===== config.mk =====
export PLATFORM = asap7
export DESIGN_NAME = imem_loader
export DESIGN_NICKNAME = d
export VERILOG_FILES = /design/src/rtl/imem_loader.sv
export SDC_FILE = /design/constraint.sdc
export NUM_CORES = 1
export LEC_CHECK = 0
export ABC_AREA = 0
export BUFFER_PORTS_ARGS = -buffer_cell BUFx2_ASAP7_75t_R
export CORE_MARGIN = 2
export CORE_UTILIZATION = 42
export CORNER = BC
export CTS_BUF_LIST = BUFx8_ASAP7_75t_R
export DETAILED_ROUTE_END_ITERATION = 16
export PLACE_DENSITY_LB_ADDON = 0.25
export REMOVE_ABC_BUFFERS = 1
export SYNTH_ARGS = -nofsm -noshare
export SYNTH_HDL_FRONTEND = slang
export SYNTH_SLANG_ARGS = --single-unit

===== constraint.sdc =====
# times in ps, capacitances in fF
create_clock -name clk -period 365 [get_ports clk]
set_clock_uncertainty 5 [all_clocks]
set_input_delay 109.5 -clock clk [delete_from_list [all_inputs] [get_ports clk]]
set_output_delay 109.5 -clock clk [all_outputs]
set_load 5 [all_outputs]

===== src/rtl/imem_loader.sv =====
// Boot-time instruction memory loader: takes a framed byte stream (length, words, XOR checksum),
// writes each assembled word to imem and releases the core reset only once the image is verified.
module imem_loader #(
    parameter int unsigned MAX_WORDS = 1000
) (
    input  logic        clk,
    input  logic        rst,
    input  logic        in_valid,
    input  logic [7:0]  in_data,
    output logic        in_ready,
    output logic        imem_we,
    output logic [9:0]  imem_waddr,
    output logic [31:0] imem_wdata,
    output logic        cpu_rst,
    output logic        done,
    output logic        error
);

    typedef enum logic [2:0] {
        S_LEN_HI,
        S_LEN_LO,
        S_DATA,
        S_CSUM,
        S_DONE,
        S_ERR
    } state_t;

    state_t      state;
    logic [7:0]  len_hi;
    logic [7:0]  csum;
    logic [9:0]  word_idx;
    logic [9:0]  last_idx;
    logic [1:0]  byte_idx;
    logic [31:0] asm_word;

    logic [15:0] frame_len;
    logic        len_bad;
    logic [31:0] next_word;
    logic        accept;

    assign frame_len = {len_hi, in_data};
    assign len_bad   = (frame_len == '0) || (frame_len > 16'(MAX_WORDS));
    assign next_word = {asm_word[23:0], in_data};
    assign in_ready  = rst && (state inside {S_LEN_HI, S_LEN_LO, S_DATA, S_CSUM});
    assign accept    = in_valid && in_ready;

    always_ff @(posedge clk) begin
        if (!rst) begin
            state      <= S_LEN_HI;
            len_hi     <= '0;
            csum       <= '0;
            word_idx   <= '0;
            last_idx   <= '0;
            byte_idx   <= '0;
            asm_word   <= '0;
            imem_we    <= 1'b0;
            imem_waddr <= '0;
            imem_wdata <= '0;
            cpu_rst    <= 1'b1;
            done       <= 1'b0;
            error      <= 1'b0;
        end else begin
            imem_we <= 1'b0;
            if (accept) begin
                if (state != S_CSUM)
                    csum <= csum ^ in_data;
                case (state)
                    S_LEN_HI: begin
                        len_hi <= in_data;
                        state  <= S_LEN_LO;
                    end
                    S_LEN_LO: begin
                        if (len_bad) begin
                            state <= S_ERR;
                            error <= 1'b1;
                        end else begin
                            // N <= MAX_WORDS <= 1024, so the low 10 bits minus one give the last index
                            last_idx <= frame_len[9:0] - 10'd1;
                            word_idx <= '0;
                            byte_idx <= '0;
                            state    <= S_DATA;
                        end
                    end
                    S_DATA: begin
                        asm_word <= next_word;
                        if (byte_idx == 2'd3) begin
                            imem_we    <= 1'b1;
                            imem_waddr <= word_idx;
                            imem_wdata <= next_word;
                            word_idx   <= word_idx + 10'd1;
                            byte_idx   <= '0;
                            if (word_idx == last_idx)
                                state <= S_CSUM;
                        end else begin
                            byte_idx <= byte_idx + 2'd1;
                        end
                    end
                    S_CSUM: begin
                        if (in_data == csum) begin
                            state   <= S_DONE;
                            done    <= 1'b1;
                            cpu_rst <= 1'b0;
                        end else begin
                            state <= S_ERR;
                            error <= 1'b1;
                        end
                    end
                    default: ;
                endcase
            end
        end
    end

endmodule


# ---- After elaboration in Yosys (flattened, before gate mapping)
# Cells that the tools add are included.
dict set report word_totals {
  rom_bits 0
  latchBits 0
  ramBits 0
  input_bits 11
  memories 0
  register_bits 111
}
dict set report classes {
  n_eq_ne 12
  n_mul 0
  n_addsub 3
  n_bitwise 2
  mux 15
  n_lt_le_gt_ge 1
  div_mod_pow 0
  reduce_logical 19
  shifts 0
}
# cell n
set ops {}
lappend ops {{$mux 10} 2}
lappend ops {{$pmux 10 s2} 1}
lappend ops {{$gt 16x10->1 const B} 1}
lappend ops {{$logic_not 16->1} 1}
lappend ops {{$reduce_and 3->1} 5}
lappend ops {{$pmux 3 s4} 1}
lappend ops {{$reduce_and 4->1} 3}
lappend ops {{$add 10x1->10 const B} 1}
lappend ops {{$eq 10x10->1} 1}
lappend ops {{$sub 10x1->10 const B} 1}
lappend ops {{$mux 3} 3}
lappend ops {{$eq 8x8->1} 1}
lappend ops {{$xor 8x8->8} 1}
lappend ops {{$eq 3x2->1 const B} 2}
lappend ops {{$ne 2x2->1 const B} 3}
lappend ops {{$reduce_and 2->1} 3}
lappend ops {{$mux 1} 4}
lappend ops {{$mux 2} 2}
lappend ops {{$ne 2x1->1 const B} 2}
lappend ops {{$pmux 2 s2} 1}
lappend ops {{$reduce_bool 2->1} 2}
lappend ops {{$reduce_bool 4->1} 1}
lappend ops {{$eq 3x1->1 const B} 1}
lappend ops {{$logic_not 3->1} 1}
lappend ops {{7 further kinds} 8}

# ---- Logic depth before layout (Yosys ltp)
# Gate-level depths: netlist of the first run.
dict set report depth {
  ltp_word 5
  ltp_mapped 8
  mapped_depth_nobuf 6
}

# ---- Worst setup path after synthesis of the first run
# Ideal clock, no wire load.
dict set report synth_timing {
  path_kind {input to register}
  start {input port in_data[1]}
  end {register word_idx[1]}
  required_time_ps 344.7
  slack_ps 58.3
  arrival_time_ps 286.4
  path_stages 8
  setup_ps 15.3
  n_path_buf 2
  cell_sequence {BUFx3 > OR5x2 > OR5x1 > OAI21x1 > OR4x2 > BUFx6f > AO22x2 > AO32x2}
}
dict set report synth_via {
  elab_chain_cells 4
  word_cells_on_any_way 5
  cone_classes {order compare: 1; eq/ne: 1; reduce/logical: 3}
}
# element line
set synth_rtl {}
lappend synth_rtl {{start, declared} 9} ;# input logic [7:0] in_data,
lappend synth_rtl {{$gt 16x10->1 / $logic_not 16->1 (equally long branches)} 42} ;# assign len_bad = (frame_len == '0) || (frame_len > 16'(MAX_WORDS));
lappend synth_rtl {{$logic_or 1x1->1 (*)} 42}
lappend synth_rtl {{$ne 2x2->1 (no line) (*)} -}
lappend synth_rtl {{$reduce_and 4->1 (no line) (*)} -}
lappend synth_rtl {{end signal, assigned} 90} ;# word_idx <= word_idx + 10'd1;
lappend synth_rtl {{end, declared} 31} ;# logic [9:0] word_idx;
# Mark *: on every way between the ends. The rest lies on a longest branch, timed or not.
# A chain may end at the register's enable or synchronous reset.

# ---- Worst setup path after layout of the first run
dict set report layout_timing {
  start {input port in_data[4]}
  end {register word_idx[8]}
}
# Same word-level chain as after synthesis.

==> impl_metrics.tcl, run 1 <==
set metrics [dict create \
    status "finished, final reports clean" \
    synth_flop_cell "DFFHQNx1" \
    critPathLaunchType "input pin" \
    post-cts-setup-buffers 0 \
    die_y_um 17.4 \
    coreArea_um2 172 \
    nets 616 \
    holdWs_ps 30.7 \
    worst_r2r_path_depth 7 \
    synth-seq-cells 111 \
    syn_inst 578 \
    clk_pin_slew_worst_paths_ps 15 \
    setup_ws_ps 76.3 \
    max_stage_delay_ps 47 \
    endpoint_kind "flop" \
    clk_path_buf_depth 2 \
    routed-via-count 4983 \
    num_io_pins 58 \
    dp_cells 690 \
    grtUsagem4_pct 1.48 \
    cts_max_level 3 \
    crit_chain "BUFx2 > OR5x2 > OR5x1 > OAI21x1 > OR4x2 > BUFx3 > AO22x1 > AO22x2" \
    worstSetupPathType "input pin to flop" \
    portBuffers 57 \
    drc_errors 0 \
    grt-ovfl-total 0 \
    initial_core_util_pct 43.5 \
    crit_arrival_ps 317 \
    yosysSeqAreaShare_pct 43.2 \
    final_max_slew_viol_count 0 \
    crit_fanout 14 \
    avgViaCountPerCell 7.07 \
    synthesis.area_um2 74.9 \
    place_ws_ps 29.6 \
    firstDrtPassIters 4 \
    fin_crit_ps 289 \
    synth.distinct_cells 32 \
    cts_resized 0 \
    hold-path-endpoint "cpu_rst" \
    grt_max_degree 94 \
    track_usage_pct 5.82 \
    hold_violations 0 \
    grt_pass1_vias 4561 \
    post-route-period-util_pct 79.1 \
    cts_buffers 9 \
    cts_tree "built" \
    worstPathRequired_ps 394 \
    row_count 48 \
    routed_wl_mm 1.44 \
    die-area_um2 301 \
    final-setup-viol-count 0 \
    layout-drive-gt1-share_pct 38.4 \
    cts.sinks 111 \
    critPathSlowestCell "OR5x2" \
    powerDensity_mw_per_mm2 10200 \
    reg2reg_from "state[1]" \
    fmax_ghz 3.46 \
    grt_first_pass_wirelength_mm 2.31 \
    drt_iter0_drc 229 \
    root_buffer "BUFx8" \
    power_leakage_nw 57.3 \
    rrSetupSlack_ps 97 \
    wire_per_inst_um 2.04 \
    ir_drop_mv 2.55 \
    drv_cap 0 \
    final_cells 705 \
    min_from "cpu_rst" \
    antenna_cells 0 \
    mostFrequentLayoutCells "111 x DFFHQNx1, 93 x INVx1, 86 x OA211x2" \
    yosys_warnings 1 \
    rsz0062_at_grt "no" \
    r2r-end "word_idx[2]" \
    area_growth_pct 8.10 \
    gp_congestion 0.552 \
    grt-busiest-layer "M2" \
    ant_nets 0 \
    grtUsagem2_pct 13.8 \
    die_width_um 17.4 \
    mostFrequentLayoutCell "DFFHQNx1" \
    postCtsHoldBufs 0 \
    whs_path_depth 1 \
    tightest_slew_ps 126 \
    dpl.hpwl_um 943 \
    slew_headroom_pct 60.7 \
    avgSynthCellArea_um2 0.130 \
    m3_usage_pct 10.9 \
    hp-class "flop to flop" \
    postLayoutCoreUtil_pct 47.0 \
    async_flop_share_pct 0 \
    clock_latency_ps 43 \
]
==> synth_stat cells, drive strengths merged, types with 7 or more instances <==
library cell  number  area, µm²
XNOR2             24       3.85
AND3              24       2.10
BUF               52       4.16
AND2              16       1.40
DFFHQN           111       32.4
AO21              75       6.56
NAND2             29       2.54
OR4                9      0.933
INV               92       4.02
OA21               9      0.919
OA211             86       10.0
OR3                9      0.787
NOR2               7      0.612
==> how the worst max path moves through the flow <==
stage               startpoint     endpoint  cells after the start
global route        in_data[0]  word_idx[8]                      8
floorplan             in_valid  word_idx[6]                      6
detailed placement  in_data[4]  word_idx[4]                      8
global placement    in_data[4]  word_idx[3]                      8
finish              in_data[4]  word_idx[8]                      8
CTS                        rst     in_ready                      3
==> power breakdown <==
group / internal (mW) / switching [mW] / total, mW
sequential: 0.468 / 0.00628 / 0.474
combinational: 0.0352 / 0.0349 / 0.0701
clock: 0.121 / 0.160 / 0.281
==> worst max-delay path, delay by kind of cell <==
family | cells | cell delay (ps)
buf+inv | 2 | 45
compound gates | 3 | 48
simple gates | 3 | 109
==> per-stage QoR <==
| step | setup TNS [ps] | cell area, µm² | power (mW) |
|---|---|---|---|
| detailed placement | 0 | 78.7 | 0.560 |
| finish | 0 | 80.9 | 0.826 |
| CTS | 0 | 80.9 | 0.830 |
| floorplan | -6392 | 70.7 | 0.539 |
| global route | 0 | 80.9 | 0.845 |
| global placement | 0 | 78.7 | 0.560 |
==> per-layer routing <==
metal / vias to the layer above / wire length (µm)
M2: 2712 / 621
M4: 49 / 93
M5: 0 / 44
M1: 2008 / -
M7: - / 0
M6: 0 / 0
M3: 214 / 678
==> final cells by class <==
cell class	count	area [µm²]
Clock buffer	9	1.57
Clock inverter	6	0.656
Fill cell	888	91.2
Inverter	92	4.02
Multi-Input combinational cell	323	34.3
Sequential cell	111	32.4
Tap cell	96	2.80
Timing Repair Buffer	68	5.18
==> state kept, by name, summed over array words and instances, names as in the netlist <==
signal and flops:
imem_wdata 32, asm_word 24, imem_waddr 10, last_idx 10, word_idx 10, csum 8, len_hi 8, state 3
byte_idx 2, cpu_rst 1, done 1, error 1, imem_we 1
==> cells by family after synthesis <==
kind of cell / count (synthesis) / synth area share [%]
compound gates: 192 / 27.3
xor+xnor: 30 / 6.43
buf+inv: 144 / 10.9
flops: 111 / 43.2
simple gates: 101 / 12.1
(Power assumes the default switching activity.)
==> run 2, diff against run 1 <==
--- a/config.mk
+++ b/config.mk
@@ -5,7 +5,7 @@
 export SDC_FILE = /design/constraint.sdc
 export NUM_CORES = 1
 export LEC_CHECK = 0
-export ABC_AREA = 0
+export ABC_AREA = 1
 export BUFFER_PORTS_ARGS = -buffer_cell BUFx2_ASAP7_75t_R
 export CORE_MARGIN = 2
 export CORE_UTILIZATION = 42
==> constraint.sdc (replaced) <==
# times in ps, capacitances in fF
create_clock -name clk -period 230 [get_ports clk]
set_clock_uncertainty 5 [all_clocks]
set_input_delay 69 -clock clk [delete_from_list [all_inputs] [get_ports clk]]
set_output_delay 69 -clock clk [all_outputs]
set_load 5 [all_outputs]
==> impl_metrics.tcl, run 2 <==
set metrics [dict create \
    startpoint "state[2]" \
    firstDrtPassIters 2 \
    cts_tree "built" \
    num_io_pins 58 \
    antenna_cells 0 \
    layout-drive-gt1-share_pct 42.5 \
    m4_length_um 90 \
    tightest_slew_ps 72.7 \
    avgViaCountPerCell 6.36 \
    top_regs "imem_wdata (32), asm_word (24)" \
    slew_headroom_pct 77.3 \
    fmax_ghz 4.62 \
    dpl.hpwl_mm 1.16 \
    synth_flop_cell "DFFHQNx1" \
    power_leakage_nw 64.1 \
    die-area_um2 318 \
    row_count 50 \
    fill_cells 943 \
    holdWs_ps 30.5 \
    routed_wl_mm 1.51 \
    synth_top_area_share_pct 40.2 \
    status "finished, final reports clean" \
    setup_ws_ps 13.3 \
    post-route-period-util_pct 94.2 \
    reg2reg_from "state[2]" \
    drv_cap 0 \
    post-cts-setup-buffers 0 \
    synth.distinct_cells 29 \
    clk_pin_slew_worst_paths_ps 16 \
    grt_max_degree 51 \
    drc_errors 0 \
    cts.sinks 111 \
    hp-class "flop to flop" \
    synth-seq-cells 111 \
    ir_drop_mv 4.67 \
    place_ws_ps -9.35 \
    endpoint_kind "primary output" \
    coreArea_um2 186 \
    crit_arrival_ps 143 \
    synth_area_leaders "DFFHQNx1 40%, OA21x2 11%, AOI21x1 5.9%" \
    final-setup-viol-count 0 \
    tns_ps 0 \
    highest_layer "M5" \
    m2Wirelength_um 678 \
    mostFrequentLayoutCells "111 x DFFHQNx1, 96 x INVx1, 84 x OA21x2" \
    synthesis.area_um2 80.5 \
    final_max_slew_viol_count 0 \
    crit_fanout 6 \
    root_buffer "BUFx8" \
    gp_congestion 0.553 \
    track_usage_pct 5.92 \
    p_total_mw 1.41 \
    syn_inst 613 \
    yosysTopAreaCell "DFFHQNx1" \
    hold_violations 0 \
    yosysSeqAreaShare_pct 40.2 \
    largest-register "imem_wdata" \
    die_width_um 17.8 \
    dpl_cell_area_um2 90.0 \
    wl_m3_um 706 \
    cts_buffers 9 \
    routed-via-count 5143 \
    grt-ovfl-total 0 \
    fin_crit_ps 217 \
    ant_nets 0 \
    powerDensity_mw_per_mm2 15200 \
    postCtsHoldBufs 0 \
    design_area_um2 92.6 \
    min_from "cpu_rst" \
    synthTopCellsByCount "111 x DFFHQNx1, 95 x INVx1, 84 x OA21x2" \
    cts_resized 0 \
    grt_pass1_vias 4919 \
    yosys_warnings 1 \
    portBuffers 57 \
    grt_first_pass_wirelength_mm 2.48 \
    initial_core_util_pct 43.3 \
    area_growth_pct 15.1 \
    async_flop_share_pct 0 \
    worstPathRequired_ps 156 \
    mostFrequentLayoutCell "DFFHQNx1" \
    cts_max_level 3 \
    die_y_um 17.8 \
    critPathLaunchType "flop" \
    largest_register_ffs 32 \
    clk_path_buf_depth 2 \
    clock_latency_ps 44 \
    rsz0062_at_grt "no" \
    nets 715 \
    wire_per_inst_um 1.87 \
    worstSetupPathType "flop to primary output" \
    avgSynthCellArea_um2 0.131 \
    synth.most_common_cell "DFFHQNx1" \
    drt_iter0_drc 58 \
]
-- run 2: cell types whose count changed after synthesis, moves of 10 or more --
cell / previous run / this run
AND2x2: 16 / 6
AND3x1: 24 / 10
AO21x1: 75 / 30
AOI21x1: 2 / 41
BUFx2: 45 / 18
NAND2x1: 29 / 45
NOR2x1: 7 / 35
NOR2x2: 0 / 13
OA211x2: 86 / 12
OA21x2: 9 / 84
OAI21x1: 4 / 25
XNOR2x2: 24 / 6
XOR2x2: 6 / 23
-- run 2: worst max-delay path: stages (launching register included) --
cell	delay [ps]
DFFHQNx1	53
AND2x2	26
BUFx2	20
-- run 2: logic make-up after synthesis --
logic type | count (synthesis) | synth area share (%)
flops | 111 | 40.2
buf+inv | 140 | 9.93
compound gates | 201 | 26.8
xor+xnor | 29 | 5.78
simple gates | 132 | 17.3
-- run 2: cell type report --
type	count	area, µm²	area share, %
repair buffers	113	9.70	10.5
well taps	100	2.92	3.15
inverters	107	4.90	5.29
multi-input cells	362	40.1	43.3
flip-flops and latches	111	32.4	34.9
clock inverters	7	1.05	1.13
clock buffers	9	1.57	1.70
-- run 2: path summary, 6_finish.rpt --
| path | endpoint | slack [ps] | cells after the start |
|---|---|---|---|
| worst max-delay path | in_ready | 13 | 2 |
| worst min-delay path | cpu_rst | 31 | 1 |
| worst max register to register | imem_wdata[12] | 25 | 7 |
| worst min register to register | cpu_rst | 31 | 1 |
-- run 2: per-layer routing --
layer  up-vias  track usage, %
M7           -               0
M5           0            1.70
M2        2807            14.4
M6           0               0
M3         172            11.3
M1        2125               -
M4          39            1.40
-- run 2: where the power goes --
part | switching, mW | internal [mW] | total (mW) | leakage [nW]
registers | 0.0114 | 0.742 | 0.754 | 18.2
clock network | 0.277 | 0.201 | 0.478 | 1.89
logic | 0.0974 | 0.0832 | 0.181 | 44.0
total | 0.386 | 1.03 | 1.41 | 64.1
-- run 2: stage by stage --
| step | std cells | utilization (%) |
|---|---|---|
| global placement | 793 | 48.4 |
| floorplan | 580 | - |
| CTS | 809 | 49.8 |
| finish | 809 | 49.8 |
| detailed placement | 793 | 48.4 |
| global route | 809 | 49.8 |
==> run 3, diff against run 2 <==
--- a/config.mk
+++ b/config.mk
@@ -8,7 +8,7 @@
 export ABC_AREA = 1
 export BUFFER_PORTS_ARGS = -buffer_cell BUFx2_ASAP7_75t_R
 export CORE_MARGIN = 2
-export CORE_UTILIZATION = 42
+export CORE_UTILIZATION = 55
 export CORNER = BC
 export CTS_BUF_LIST = BUFx8_ASAP7_75t_R
 export DETAILED_ROUTE_END_ITERATION = 16
==> impl_metrics.tcl, run 3 (synthesized netlist as in run 2, its figures left out) <==
set metrics [dict create \
    root_buffer "BUFx8" \
    routed_wl_mm 1.44 \
    design_area_um2 93.0 \
    grt_first_pass_wirelength_mm 2.36 \
    antenna_cells 0 \
    clk_pin_slew_worst_paths_ps 17 \
    cts_tree "built" \
    worstPathRequired_ps 156 \
    cts_buffers 9 \
    cts_max_level 3 \
    startpoint "state[2]" \
    coreArea_um2 143 \
    p_sw_mw 0.386 \
    nets 717 \
    setup_ws_ps 10.7 \
    dpl.hpwl_mm 1.13 \
    ir_drop_mv 4.75 \
    grt_max_degree 30 \
    ant_nets 0 \
    power_frac_clock_pct 34.6 \
    layout-drive-gt1-share_pct 42.8 \
    rsz0062_at_grt "no" \
    drt_iter0_drc 97 \
    post-route-period-util_pct 95.3 \
    worstSetupPathType "flop to primary output" \
    rrSetupSlack_ps 21 \
    worst_r2r_path_depth 6 \
    largest-register "imem_wdata" \
    die_y_um 16.1 \
    final-setup-viol-count 0 \
    r2r-end "imem_waddr[8]" \
    fin_crit_ps 219 \
    crit_fanout 4 \
    wire_per_inst_um 1.81 \
    track_usage_pct 6.88 \
    drv_cap 0 \
    num_io_pins 58 \
    portBuffers 57 \
    hold_violations 0 \
    p_seq_share_pct 52.5 \
    mostFrequentLayoutCell "DFFHQNx1" \
    fmax_ghz 4.56 \
    final_max_slew_viol_count 0 \
    internal-power_mw 1.05 \
    clock_latency_ps 44 \
    largest_register_ffs 32 \
    die_width_um 16.1 \
    mostFrequentLayoutCells "111 x DFFHQNx1, 95 x INVx1, 84 x OA21x2" \
    slew_headroom_pct 86.0 \
    tightest_slew_ps 44.7 \
    p_comb_share_pct 12.8 \
    avgViaCountPerCell 6.43 \
    gp_congestion 0.582 \
    p_total_mw 1.43 \
    cts_resized 0 \
    endpoint_kind "primary output" \
    row_count 44 \
    initial_core_util_pct 56.3 \
    grt_pass1_vias 4835 \
    powerDensity_mw_per_mm2 15400 \
    clk_path_buf_depth 2 \
    cts.sinks 111 \
    power_leakage_nw 64.5 \
    switching_share_pct 26.9 \
    die-area_um2 259 \
    post-cts-setup-buffers 0 \
    reg2reg_from "state[1]" \
    crit_arrival_ps 145 \
    grt-ovfl-total 0 \
    top_regs "imem_wdata (32), asm_word (24)" \
    postCtsHoldBufs 0 \
    firstDrtPassIters 3 \
    drc_errors 0 \
    hp-class "flop to flop" \
    crit_end "in_ready" \
    dpl_cell_area_um2 90.0 \
    tns_ps 0 \
    postLayoutCoreUtil_pct 65.0 \
    critPathLaunchType "flop" \
    status "finished, final reports clean" \
    area_growth_pct 15.5 \
    place_ws_ps -10.4 \
    routed-via-count 5141 \
]
[run 3: layout make-up]
| type | count | area [µm²] |
|---|---|---|
| Clock buffer | 10 | 1.75 |
| Clock inverter | 6 | 1.25 |
| Fill cell | 751 | 50.1 |
| Inverter | 107 | 4.90 |
| Multi-Input combinational cell | 362 | 40.1 |
| Sequential cell | 111 | 32.4 |
| Tap cell | 88 | 2.57 |
| Timing Repair Buffer | 115 | 9.99 |
[run 3: power groups by stage]
stage | clock, mW | combinational, mW | sequential [mW]
floorplan | 0 | 0.127 | 0.779
global placement | 0 | 0.183 | 0.779
detailed placement | 0 | 0.185 | 0.779
CTS | 0.500 | 0.185 | 0.753
global route | 0.519 | 0.192 | 0.753
finish | 0.496 | 0.184 | 0.753
[run 3: how the worst min path moves through the flow]
stage	start	endpoint	slack [ps]	cells after the start
6_report	cpu_rst	cpu_rst	31	1
5_1_grt	cpu_rst	cpu_rst	32	1
4_1_cts	cpu_rst	cpu_rst	31	1
3_5_place_dp	cpu_rst	cpu_rst	31	1
3_3_place_gp	cpu_rst	cpu_rst	30	1
2_1_floorplan	cpu_rst	cpu_rst	29	1
[run 3: routing by layer]
metal  GRT usage, %  wire length [µm]  share of wire, %  vias to the layer above
M6                0                 0                 0                        0
M1                -                 -                 -                     2129
M5             2.22                43               3.0                        0
M7                0                 0                 0                        -
M2             15.7               610                42                     2770
M3             13.9               697                48                      198
M4             1.53                92               6.4                       44
[run 3: worst max-delay path: stages, from the launching register on]
cell and delay [ps]:
DFFHQNx1 44, BUFx3 20, AND2x2 17, BUFx2 20
[run 3: stage by stage]
stage | hold WS [ps] | cells
3_3_place_gp | 30.0 | 783
4_1_cts | 30.9 | 799
5_1_grt | 31.8 | 799
3_5_place_dp | 30.6 | 783
6_report | 31.0 | 799
2_1_floorplan | 28.8 | 580
